File: src/rtl/sr_bank_pkg.sv
// Shared mode encodings and widths for the SR/JK/D/T register bank.
package sr_bank_pkg;

    localparam int unsigned MODE_W = 2;

    typedef enum logic [MODE_W-1:0] {
        MODE_SR = 2'd0,
        MODE_JK = 2'd1,
        MODE_D  = 2'd2,
        MODE_T  = 2'd3
    } mode_e;

endpackage

File: src/rtl/sr_cell.sv
// Combinational next-state logic for one flip-flop channel in any of the four modes.
module sr_cell
    import sr_bank_pkg::*;
(
    input  mode_e mode,
    input  logic  s,
    input  logic  r,
    input  logic  q,
    output logic  q_next,
    output logic  illegal
);

    always_comb begin
        q_next  = q;
        illegal = 1'b0;
        unique case (mode)
            MODE_SR: begin
                unique case ({s, r})
                    2'b01:   q_next = 1'b0;
                    2'b10:   q_next = 1'b1;
                    2'b11:   illegal = 1'b1;  // forbidden combination: hold and report
                    default: q_next = q;
                endcase
            end
            MODE_JK: begin
                unique case ({s, r})
                    2'b01:   q_next = 1'b0;
                    2'b10:   q_next = 1'b1;
                    2'b11:   q_next = ~q;
                    default: q_next = q;
                endcase
            end
            MODE_D:  q_next = s;
            MODE_T:  q_next = s ? ~q : q;
            default: q_next = q;
        endcase
    end

endmodule

File: src/rtl/sr_reg_bank.sv
// Bank of WIDTH mode-selectable flip-flops with sticky illegal-input flags and a
// saturating count of cycles in which any channel saw S=R=1 in SR mode.
module sr_reg_bank
    import sr_bank_pkg::*;
#(
    parameter int unsigned WIDTH = 4,
    parameter int unsigned CNT_W = 8
) (
    input  logic                   clk,
    input  logic                   rst,
    input  logic                   en,
    input  logic [MODE_W-1:0]      mode,
    input  logic [WIDTH-1:0]       S,
    input  logic [WIDTH-1:0]       R,
    input  logic                   clr_ill,
    output logic [WIDTH-1:0]       Q,
    output logic [WIDTH-1:0]       Q_bar,
    output logic [WIDTH-1:0]       ill,
    output logic [CNT_W-1:0]       ill_cnt
);

    localparam logic [CNT_W-1:0] CNT_MAX = {CNT_W{1'b1}};

    mode_e              mode_sel;
    logic [WIDTH-1:0]   q_next;
    logic [WIDTH-1:0]   illegal;
    logic [WIDTH-1:0]   ill_next;
    logic [CNT_W-1:0]   cnt_next;

    assign mode_sel = mode_e'(mode);

    for (genvar i = 0; i < WIDTH; i++) begin : g_cell
        sr_cell u_cell (
            .mode    (mode_sel),
            .s       (S[i]),
            .r       (R[i]),
            .q       (Q[i]),
            .q_next  (q_next[i]),
            .illegal (illegal[i])
        );
    end

    // Clear and new events in the same cycle: the new event survives.
    always_comb begin
        ill_next = clr_ill ? '0 : ill;
        cnt_next = ill_cnt;
        if (en) begin
            ill_next = ill_next | illegal;
            if ((|illegal) && (ill_cnt != CNT_MAX)) begin
                cnt_next = ill_cnt + CNT_W'(1);
            end
        end
    end

    always_ff @(posedge clk) begin
        if (rst) begin
            Q       <= '0;
            ill     <= '0;
            ill_cnt <= '0;
        end else begin
            if (en) begin
                Q <= q_next;
            end
            ill     <= ill_next;
            ill_cnt <= cnt_next;
        end
    end

    // Derived directly from Q so it never lags the state register.
    assign Q_bar = ~Q;

endmodule

File: config.mk
export PLATFORM = asap7
export DESIGN_NAME = sr_reg_bank
export DESIGN_NICKNAME = d
export VERILOG_FILES = /design/src/rtl/sr_bank_pkg.sv /design/src/rtl/sr_cell.sv /design/src/rtl/sr_reg_bank.sv
export SDC_FILE = /design/constraint.sdc
export NUM_CORES = 1
export LEC_CHECK = 0
export BUFFER_PORTS_ARGS = -buffer_cell BUFx2_ASAP7_75t_R
export CAP_MARGIN = 20
export CORE_MARGIN = 1.2
export CORE_UTILIZATION = 52
export CORNER = WC
export DETAILED_ROUTE_END_ITERATION = 16
export PLACE_DENSITY = 0.89
export SLEW_MARGIN = 40
export SYNTH_ARGS = -nofsm -noshare
export SYNTH_HDL_FRONTEND = slang
export SYNTH_HIERARCHICAL = 1
export SYNTH_MINIMUM_KEEP_SIZE = 0
export SYNTH_SLANG_ARGS = --single-unit
File: constraint.sdc
# times in ps, capacitances in fF
create_clock -name clk -period 400 [get_ports clk]
set_clock_uncertainty 15 [all_clocks]
set_input_delay 40 -clock clk [delete_from_list [all_inputs] [get_ports clk]]
set_output_delay 40 -clock clk [all_outputs]
set_load 0.5 [all_outputs]
==> out/metrics.yaml, run 1 <==
status: "complete, no violations"
dieArea_um2: 61.61
cts_tree: "done"
port_buffers: 33
numClockSinks: 16
path_buf_inv: 0
drv_slew: 0
antenna_left: 0
vias: 1228
hp-class: "primary input to flop"
core_um2: 27.70
synth_nets: 155
seq_power_share: 0.525
p_sw_frac: 0.2703
crit_chain: "OR4x1 -> OR4x1 -> OAI21x1 -> AOI21x1"
layout_commonest_cell: "BUFx2"
fin_tns_setup_ps: 0
cp.arrival_ps: 380
hpwl_um: 238.3
p_switching_uw: 20.24
start_kind: "flop"
grt_overflow: 0
drc: 0
fin_nets: 185
fillers: 168
syn_area_per_cell_um2: 0.1095
slew_headroom: 0.5379
layout_setup_ws_ps: 64.12
mostFrequentLayoutCells: "BUFx2 (43), INVx1 (33), DFFHQNx1 (16)"
grtUsageTotal: 0.06092
wl_m3_um: 135
fp.dieH_um: 7.849
fmax_mhz: 2977
drt_iter0_drc: 28
worstPathRequired_ps: 444
worst_setup_path_end_kind: "flop"
crit_top_cell: "OR4x1"
wl_m2_um: 100
clock_latency_ps: 64
tritoncts.num_buffers: 3
syn_area_um2: 15.44
maxCapViolCount: 0
p_per_area_nw_per_um2: 4082
layout-drive-gt1-share: 0.4320
rsz0062_at_grt: "no"
cts_max_path_buffers: 2
p_int_uw: 54.42
fin_crit_ps: 335.9
leakagePower_nw: 217.2
final-setup-viol-count: 0
synthTopCellsByArea: "DFFHQNx1 (30%), INVx1 (9.3%), OA211x2 (5.3%)"
num_rows: 19
area_delta_synth_final_pct: 18.79
post_drt_wl_per_cell_um: 1.406
ir_drop_v: 0.002532
ioPinCount: 34
pwr-share-clk: 0.228
share_comb_of_total_power: 0.246
clk_pin_slew_ps: 43
antenna_cells: 0
synth_top_area_cell: "DFFHQNx1"
synth_cell_type_count: 24
gp_congestion: 0.4634
path_class: "flop to flop"
routed_wl_um: 291
syn_inst: 141
grt_pass1_vias: 1203
yosysWarnings: 36
viasPerCell: 5.932
cp_max_fo: 7
tightest_slew_ps: 147.9
initial_utilization: 0.5574
synth_seq_area_share: 0.3022
ys_ff_latch: 16
wl_m4_um: 31
die_w_um: 7.849
hold_violations: 0
critical_path.slowest_cell: "DFFHQNx1"
grt_max_degree: 17
crit_path_max_incr_delay_ps: 120
root_buffer: "BUFx2"
synth_top_area_share: 0.3022
cts_max_level: 1
cp_top_family: "simple AND/OR/NAND/NOR gates"
fin_crit_sh: 0.8397
grt_pass1_wl_um: 482
drt_pass1_iterations: 2
dpl_worst_slack_ps: 11.13
-- stage by stage --
step | utilization | instance area [um^2] | hold WS [ps] | power (mW) | std cells
CTS | 0.6621 | 18.34 | 18.13 | 0.07503 | 207
floorplan | - | 15.44 | 16.32 | 0.05521 | 141
detailed placement | 0.6489 | 17.98 | 48.59 | 0.05917 | 202
global route | 0.6621 | 18.34 | 16.61 | 0.07760 | 207
finish | 0.6621 | 18.34 | 18.38 | 0.07488 | 207
global placement | 0.6489 | 17.98 | 48.18 | 0.05882 | 202
-- cell usage after synthesis --
| library cell | number |
|---|---|
| AND2x2 | 5 |
| AND3x1 | 8 |
| AND4x2 | 4 |
| AND5x1 | 1 |
| AO21x1 | 3 |
| AO22x1 | 4 |
| AO32x1 | 4 |
| AOI21x1 | 2 |
| BUFx2 | 6 |
| BUFx3 | 7 |
| BUFx6f | 2 |
| DFFHQNx1 | 16 |
| INVx1 | 33 |
| INVx2 | 5 |
| NAND2x1 | 6 |
| NOR2x1 | 4 |
| OA211x2 | 7 |
| OA22x2 | 4 |
| OAI21x1 | 2 |
| OR2x2 | 1 |
| OR3x1 | 6 |
| OR4x1 | 6 |
| OR5x1 | 1 |
| XOR2x2 | 4 |
-- sequential cells by signal, indices dropped and copies added, names as in the netlist --
signal / count
ill_cnt: 8
Q: 4
ill: 4
-- cell type report --
cell class                 count  area [um^2]  area share
multi-input combinational     72        7.698      0.4197
inverter                      38        1.735     0.09459
timing repair buffer          40        2.916      0.1590
sequential                    16        4.666      0.2544
tap                           38        1.108     0.06041
clock buffer                   3       0.2187     0.01192
-- power by group through the flow --
stage	registers, mW	logic [mW]	clock network (mW)
after floorplan	0.0405	0.0147	0
after global placement	0.0408	0.0180	0
after detailed placement	0.0409	0.0183	0
after CTS	0.0394	0.0186	0.0171
after global routing	0.0394	0.0197	0.0185
final	0.0393	0.0185	0.0171
-- routing by layer --
layer,GRT usage,up-vias,part of all wire
M2,0.1138,617,0.34
M5,0.02754,0,0.079
M7,0,-,0
M4,0.03719,24,0.11
M1,-,515,-
M3,0.1211,72,0.46
M6,0,0,0
-- worst paths after layout --
| kind | from | slack (ps) | endpoint | cells after the start |
|---|---|---|---|---|
| worst max register to register | ill_cnt[0] | 64 | ill_cnt[6] | 4 |
| worst max-delay path | ill_cnt[0] | 64 | ill_cnt[6] | 4 |
| worst min-delay path | rst | 18 | ill_cnt[7] | 4 |
| worst min register to register | ill_cnt[7] | 69 | ill_cnt[7] | 1 |
-- kinds of logic after synthesis --
| kind of cell | Yosys count | synth area share |
|---|---|---|
| AO/OA/AOI/OAI | 26 | 0.2021 |
| buffers and inverters | 53 | 0.1992 |
| AND/OR/NAND/NOR | 42 | 0.2550 |
| flip-flops | 16 | 0.3022 |
| XOR/XNOR | 4 | 0.04155 |
-- repair_timing --
item | CTS | global route
hold buffers | 2 | 0
hold endpoints to repair | 1 | 0
gates resized for setup | 0 | 0
setup buffers | 0 | 0
-- tightest hold or removal path, delay by kind of cell --
family / cells / cell delay, ps
compound gates: 1 / 10
buf+inv: 3 / 72
No activity file was read; power rests on OpenSTA's default activity.
==> run 2: changes to the inputs <==
- ABC_AREA: default -> 1
- CORE_UTILIZATION: 52 -> 54
- PLACE_DENSITY: 0.89 -> 0.9
- clock period: 400 -> 320 ps (I/O delays scaled with it)
==> out/metrics.yaml, run 2 <==
initial_utilization: 0.5714  # +0.01409
crit_chain: "BUFx3 -> INVx1 -> BUFx2"
hpwl_um: 306.7  # +29%
ys_ff_latch: 16  # unchanged
grtUsageTotal: 0.06795  # +0.007035
yosysWarnings: 36  # unchanged
grt_overflow: 0  # unchanged
path_class: "flop to output port"
fp.dieH_um: 8.315  # +5.9%
cp.arrival_ps: 259  # -121 ps
fmax_mhz: 3272
synthTopCellsByArea: "DFFHQNx1 (25%), NOR2x1 (15%), AOI21x1 (10%)"
seqCellArea_um2: 4.666  # unchanged
routed_wl_um: 358  # +23%
post_drt_wl_per_cell_um: 1.311  # -6.7%
r2r-end: "ill_cnt[0]"
leakagePower_nw: 312.0  # +44%
final-setup-viol-count: 0  # unchanged
r2r_slack_ps: 16  # -49 ps
placed_area_um2: 24.13  # +34%
tightest_slew_ps: 132.8  # -15.04 ps
drt_iter0_drc: 13  # -54%
worst_setup_path_end_kind: "output port"
cp_max_fo: 2  # -5
drv_slew: 0  # unchanged
grt_max_degree: 10  # -7
layout-drive-gt1-share: 0.4372  # +0.005277
drc: 0  # unchanged
layout_commonest_cell: "BUFx2"
ioPinCount: 34  # unchanged
clock_latency_ps: 66  # about the same
numClockSinks: 16  # unchanged
hp-class: "primary input to flop"
largest_reg_flops: 8  # unchanged
gp_congestion: 0.4715  # +1.7%
viasPerCell: 5.560  # -6.3%
synth_seq_area_share: 0.2469  # -0.05526
synth_top_area_share: 0.2469  # -0.05526
root_buffer: "BUFx2"
synth_ff_type: "DFFHQNx1"
fin_crit_ps: 305.7
status: "complete, no violations"
mostFrequentLayoutCells: "BUFx2 (61), NOR2x1 (32), INVx1 (22)"
vias: 1518  # +24%
ir_drop_v: 0.004080  # +61%
yosysMostFrequentCell: "NOR2x1"
die_w_um: 8.315  # +5.9%
reg.largest.list: "ill_cnt (8), Q (4), ill (4)"
antenna_cells: 0  # unchanged
syn_inst: 169  # +20%
num_rows: 21  # +2
holdPathEnd: "ill[1]"
slew_headroom: 0.5849  # +0.04700
grt_pass1_wl_um: 606  # +26%
cts_max_path_buffers: 2  # unchanged
start_kind: "flop"
ff2ff_path_depth: 6  # +2
rsz0062_at_grt: "no"
cts_setup_buffers: 0  # unchanged
fin_tns_setup_ps: 0  # unchanged
final_design_area_no_fill_um2: 24.74  # +35%
area_delta_synth_final_pct: 30.94
regMostFlops: "ill_cnt"
antenna_left: 0  # unchanged
tritoncts.num_buffers: 3  # unchanged
dieArea_um2: 69.14  # +12%
synth_cell_type_count: 20  # -17%
fin_crit_sh: 0.9552
core_um2: 33.07  # +19%
maxCapViolCount: 0  # unchanged
p_per_area_nw_per_um2: 4369  # +7.0%
hold_violations: 0  # unchanged
port_buffers: 33  # unchanged
syn_area_um2: 18.90  # +22%
fillers: 172  # +2.4%
cts_max_level: 1  # unchanged
synth_nets: 183  # +18%
fin_nets: 246  # +33%
critical_path.slowest_cell: "DFFHQNx1"
holdPathStages: 4  # unchanged
synth_top_area_cell: "DFFHQNx1"
ys_top_cells_by_count: "NOR2x1 (32), INVx1 (25), NAND2x1 (19), AOI21x1 (17), DFFHQNx1 (16)"
post-route-util: 0.7482  # +0.08613
cts_tree: "done"
r2r-start: "ill_cnt[0]"
multi_input_area_um2: 12.60  # +64%
clk_pin_slew_ps: 48  # +5 ps
drt_pass1_iterations: 3  # +1
crit_path_max_incr_delay_ps: 102  # -18 ps
hold_start: "clr_ill"
grt_pass1_vias: 1449  # +20%
async_flop_share: 0  # unchanged
worstPathRequired_ps: 273  # -171 ps
syn_area_per_cell_um2: 0.1118  # +2.1%
[run 2: layer usage]
metal | up-vias | routed length, um | global-route usage
M1 | 650 | - | -
M2 | 770 | 137 | 0.1559
M3 | 77 | 165 | 0.1314
M4 | 21 | 31 | 0.01330
M5 | 0 | 24 | 0.03074
M6 | 0 | 0 | 0
M7 | - | 0 | 0
[run 2: timing repair]
item,4_1_cts,5_1_grt
hold buffers,2,0
endpoints found under the setup margin,0,5
gates resized for setup,0,6
endpoints found under the hold margin,4,0
[run 2: worst max-delay path by stage]
stage                     startpoint    endpoint  slack [ps]  depth (start not counted)
after floorplan           ill_cnt[0]  ill_cnt[0]         -13                          6
after CTS                 ill_cnt[0]  ill_cnt[0]           2                          3
after global routing      ill_cnt[2]  ill_cnt[0]        0.08                          6
final                     ill_cnt[1]  ill_cnt[1]          14                          3
after global placement       mode[0]  ill_cnt[0]         -15                          9
after detailed placement     mode[0]  ill_cnt[0]         -20                          9
[run 2: final cells by class]
cell class / count / share of cell area
Clock buffer: 4 / 0.01355
Inverter: 30 / 0.05775
Multi-Input combinational cell: 120 / 0.5091
Sequential cell: 16 / 0.1886
Tap cell: 42 / 0.04950
Timing Repair Buffer: 61 / 0.1815
[run 2: kinds of logic (layout without fill, tap and decap cells)]
group / count (synthesis) / count (layout) / share of synthesized area
AND/OR/NAND/NOR: 72 / 72 / 0.3735
XOR/XNOR: 3 / 3 / 0.02546
AO/OA/AOI/OAI: 45 / 45 / 0.2647
buffers and inverters: 33 / 95 / 0.08951
flip-flops: 16 / 16 / 0.2469
[run 2: power by group]
group	internal, mW	switching [mW]	total, mW
Sequential	0.0479	0.000873	0.0489
Clock	0.0120	0.0156	0.0276
Combinational	0.0140	0.0174	0.0317
[run 2: critical path, delay by kind of cell, from the launching register on]
kind	cells	cell delay, ps
flops	1	102
buf+inv	3	91
[run 2: per-stage QoR]
step | hold slack (ps) | instances | total power, mW | setup slack, ps
after floorplan | 39.76 | 169 | 0.07048 | -12.95
after detailed placement | 51.41 | 267 | 0.08210 | -20.38
after CTS | 18.79 | 273 | 0.1081 | 1.854
after global placement | 51.23 | 267 | 0.08183 | -14.81
final | 17.72 | 273 | 0.1081 | 14.35
after global routing | 18.41 | 273 | 0.1115 | 0.07644
==> run 3: changes to the inputs <==
- clock period: 320 -> 339 ps (I/O delays scaled with it)
==> out/metrics.yaml, run 3 (same netlist as run 2, synthesis figures left out) <==
use_m2: 0.1517  # -0.004239
p_int_uw: 64.82  # -12%
use_m3: 0.1301  # -0.001393
start_kind: "flop"
layout_commonest_cell: "BUFx2"
root_buffer: "BUFx2"
r2r-end: "ill_cnt[0]"
fillers: 188  # +9.3%
fin_crit_ps: 322.5
cp.arrival_ps: 355  # +96 ps
hp-class: "primary input to flop"
maxCapViolCount: 0  # unchanged
core_um2: 33.07  # unchanged
die_w_um: 8.315  # unchanged
dieArea_um2: 69.14  # unchanged
layout-drive-gt1-share: 0.3964  # -0.04083
grt_pass1_wl_um: 611  # +0.83%
grt_pass1_vias: 1448  # -0.069%
grt_max_degree: 13  # +3
largest_reg_flops: 8  # unchanged
leakagePower_nw: 296.9  # -4.9%
tritoncts.num_buffers: 3  # unchanged
regMostFlops: "ill_cnt"
wl_m4_um: 34  # +9.7%
wl_m3_um: 162  # -1.8%
r2r-start: "ill_cnt[1]"
grtUsageTotal: 0.06654  # -0.001412
reg.largest.list: "ill_cnt (8), Q (4), ill (4)"
hold_start: "rst"
holdPathEnd: "ill_cnt[1]"
drc: 0  # unchanged
power_uw: 95.05  # -12%
pwr-share-clk: 0.212  # -0.043
fmax_mhz: 3101
num_rows: 21  # unchanged
viasPerCell: 5.652  # +1.6%
grt_overflow: 0  # unchanged
drv_slew: 0  # unchanged
hold_violations: 0  # unchanged
cts_tree: "done"
holdPathStages: 3  # -1
seq_power_share: 0.486  # +0.034
clk_pin_slew_ps: 44  # -4 ps
post_drt_wl_per_cell_um: 1.326  # +1.1%
fp.dieH_um: 8.315  # unchanged
wl_m2_um: 134  # -2.2%
drt_iter0_drc: 16  # +3
cts_max_level: 1  # unchanged
fin_nets: 238  # -3.3%
cts_max_path_buffers: 2  # unchanged
p_per_area_nw_per_um2: 3975  # -9.0%
hpwl_um: 297.3  # -3.1%
ff2ff_path_depth: 6  # unchanged
tightest_slew_ps: 156.6  # +23.78 ps
top_usage_layer: "M2"
cts_resized: 0  # unchanged
slew_headroom: 0.5106  # -0.07431
initial_utilization: 0.5714  # unchanged
antenna_cells: 0  # unchanged
fin_crit_sh: 0.9513
share_comb_of_total_power: 0.302  # +0.009
numClockSinks: 16  # unchanged
drt_pass1_iterations: 2  # -1
clock_latency_ps: 63  # -3 ps
path_class: "flop to flop"
r2r_slack_ps: 17  # about the same
vias: 1492  # -1.7%
worstPathRequired_ps: 371  # +98 ps
mostFrequentLayoutCells: "BUFx2 (55), NOR2x1 (32), INVx1 (25)"
status: "complete, no violations"
worst_setup_path_end_kind: "flop"
p_sw_frac: 0.3149  # +0.001320
p_switching_uw: 29.93  # -12%
grtUsagem4: 0.01995  # +0.006651
routed_wl_um: 350  # -2.2%
port_buffers: 33  # unchanged
cp_max_fo: 5  # +3
ir_drop_v: 0.003276  # -20%
gp_congestion: 0.4592  # -2.6%
whs_ps: 1.651  # -16.07 ps
final-setup-viol-count: 0  # unchanged
antenna_left: 0  # unchanged
area_delta_synth_final_pct: 26.54
ioPinCount: 34  # unchanged
rsz0062_at_grt: "no"
-- run 3: changes by cell type in the layout (fill, tap and decap cells not counted) --
cell / previous run / this run
BUFx2: 61 / 55
BUFx3: 3 / 1
BUFx4f: 1 / 0
INVx1: 22 / 25
INVx2: 8 / 5
NAND2x1: 18 / 19
NAND2x2: 3 / 2
-- run 3: how the worst max path moves through the flow --
stage | start | endpoint | slack, ps | depth (start not counted)
6_report | ill_cnt[1] | ill_cnt[0] | 17 | 6
5_1_grt | ill_cnt[1] | ill_cnt[0] | 2 | 6
4_1_cts | ill_cnt[4] | ill_cnt[0] | 15 | 6
3_5_place_dp | mode[1] | ill_cnt[0] | -10 | 9
3_3_place_gp | mode[1] | ill_cnt[0] | -0.5 | 9
2_1_floorplan | ill_cnt[0] | ill_cnt[0] | 1 | 6
-- run 3: repair_timing --
item	4_1_cts	5_1_grt
hold buffers	1	0
setup buffers	0	1
endpoints found under the setup margin	0	1
endpoints found under the hold margin	4	0
-- run 3: power by group through the flow --
stage	clock (mW)	combinational, mW	sequential (mW)
floorplan	0	0.0185	0.0480
global placement	0	0.0284	0.0480
detailed placement	0	0.0287	0.0480
CTS	0.0201	0.0289	0.0462
global route	0.0214	0.0305	0.0463
finish	0.0201	0.0287	0.0462
-- run 3: area by class of cell --
class	instances	area [um^2]	area share
multi-input combinational	120	12.54	0.5244
sequential	16	4.666	0.1951
timing repair buffer	53	3.878	0.1622
tap	42	1.225	0.05122
inverter	30	1.385	0.05793
clock buffer	3	0.2187	0.009146
-- run 3: through the flow --
| step | cell area (um^2) | util | std cells | setup TNS (ps) | setup WS (ps) |
|---|---|---|---|---|---|
| 2_1_floorplan | 18.90 | - | 169 | 0 | 1.123 |
| 3_3_place_gp | 23.53 | 0.7116 | 259 | -0.5122 | -0.5122 |
| 3_5_place_dp | 23.53 | 0.7116 | 259 | -15.96 | -9.907 |
| 4_1_cts | 23.82 | 0.7205 | 263 | 0 | 14.65 |
| 5_1_grt | 23.91 | 0.7231 | 264 | 0 | 1.559 |
| 6_report | 23.91 | 0.7231 | 264 | 0 | 16.52 |
-- run 3: critical path, cell delays in order, from the launching register on --
cell      delay (ps)
DFFHQNx1         107
NOR2x2            34
NAND2x2           40
NOR2x2            32
NOR2x2            29
NOR2x1            29
NOR2x2            18
-- run 3: routing by layer --
| layer | share of wire | up-vias |
|---|---|---|
| M4 | 0.097 | 19 |
| M6 | 0 | 0 |
| M3 | 0.46 | 82 |
| M2 | 0.38 | 758 |
| M5 | 0.049 | 0 |
| M7 | 0 | - |
| M1 | - | 633 |
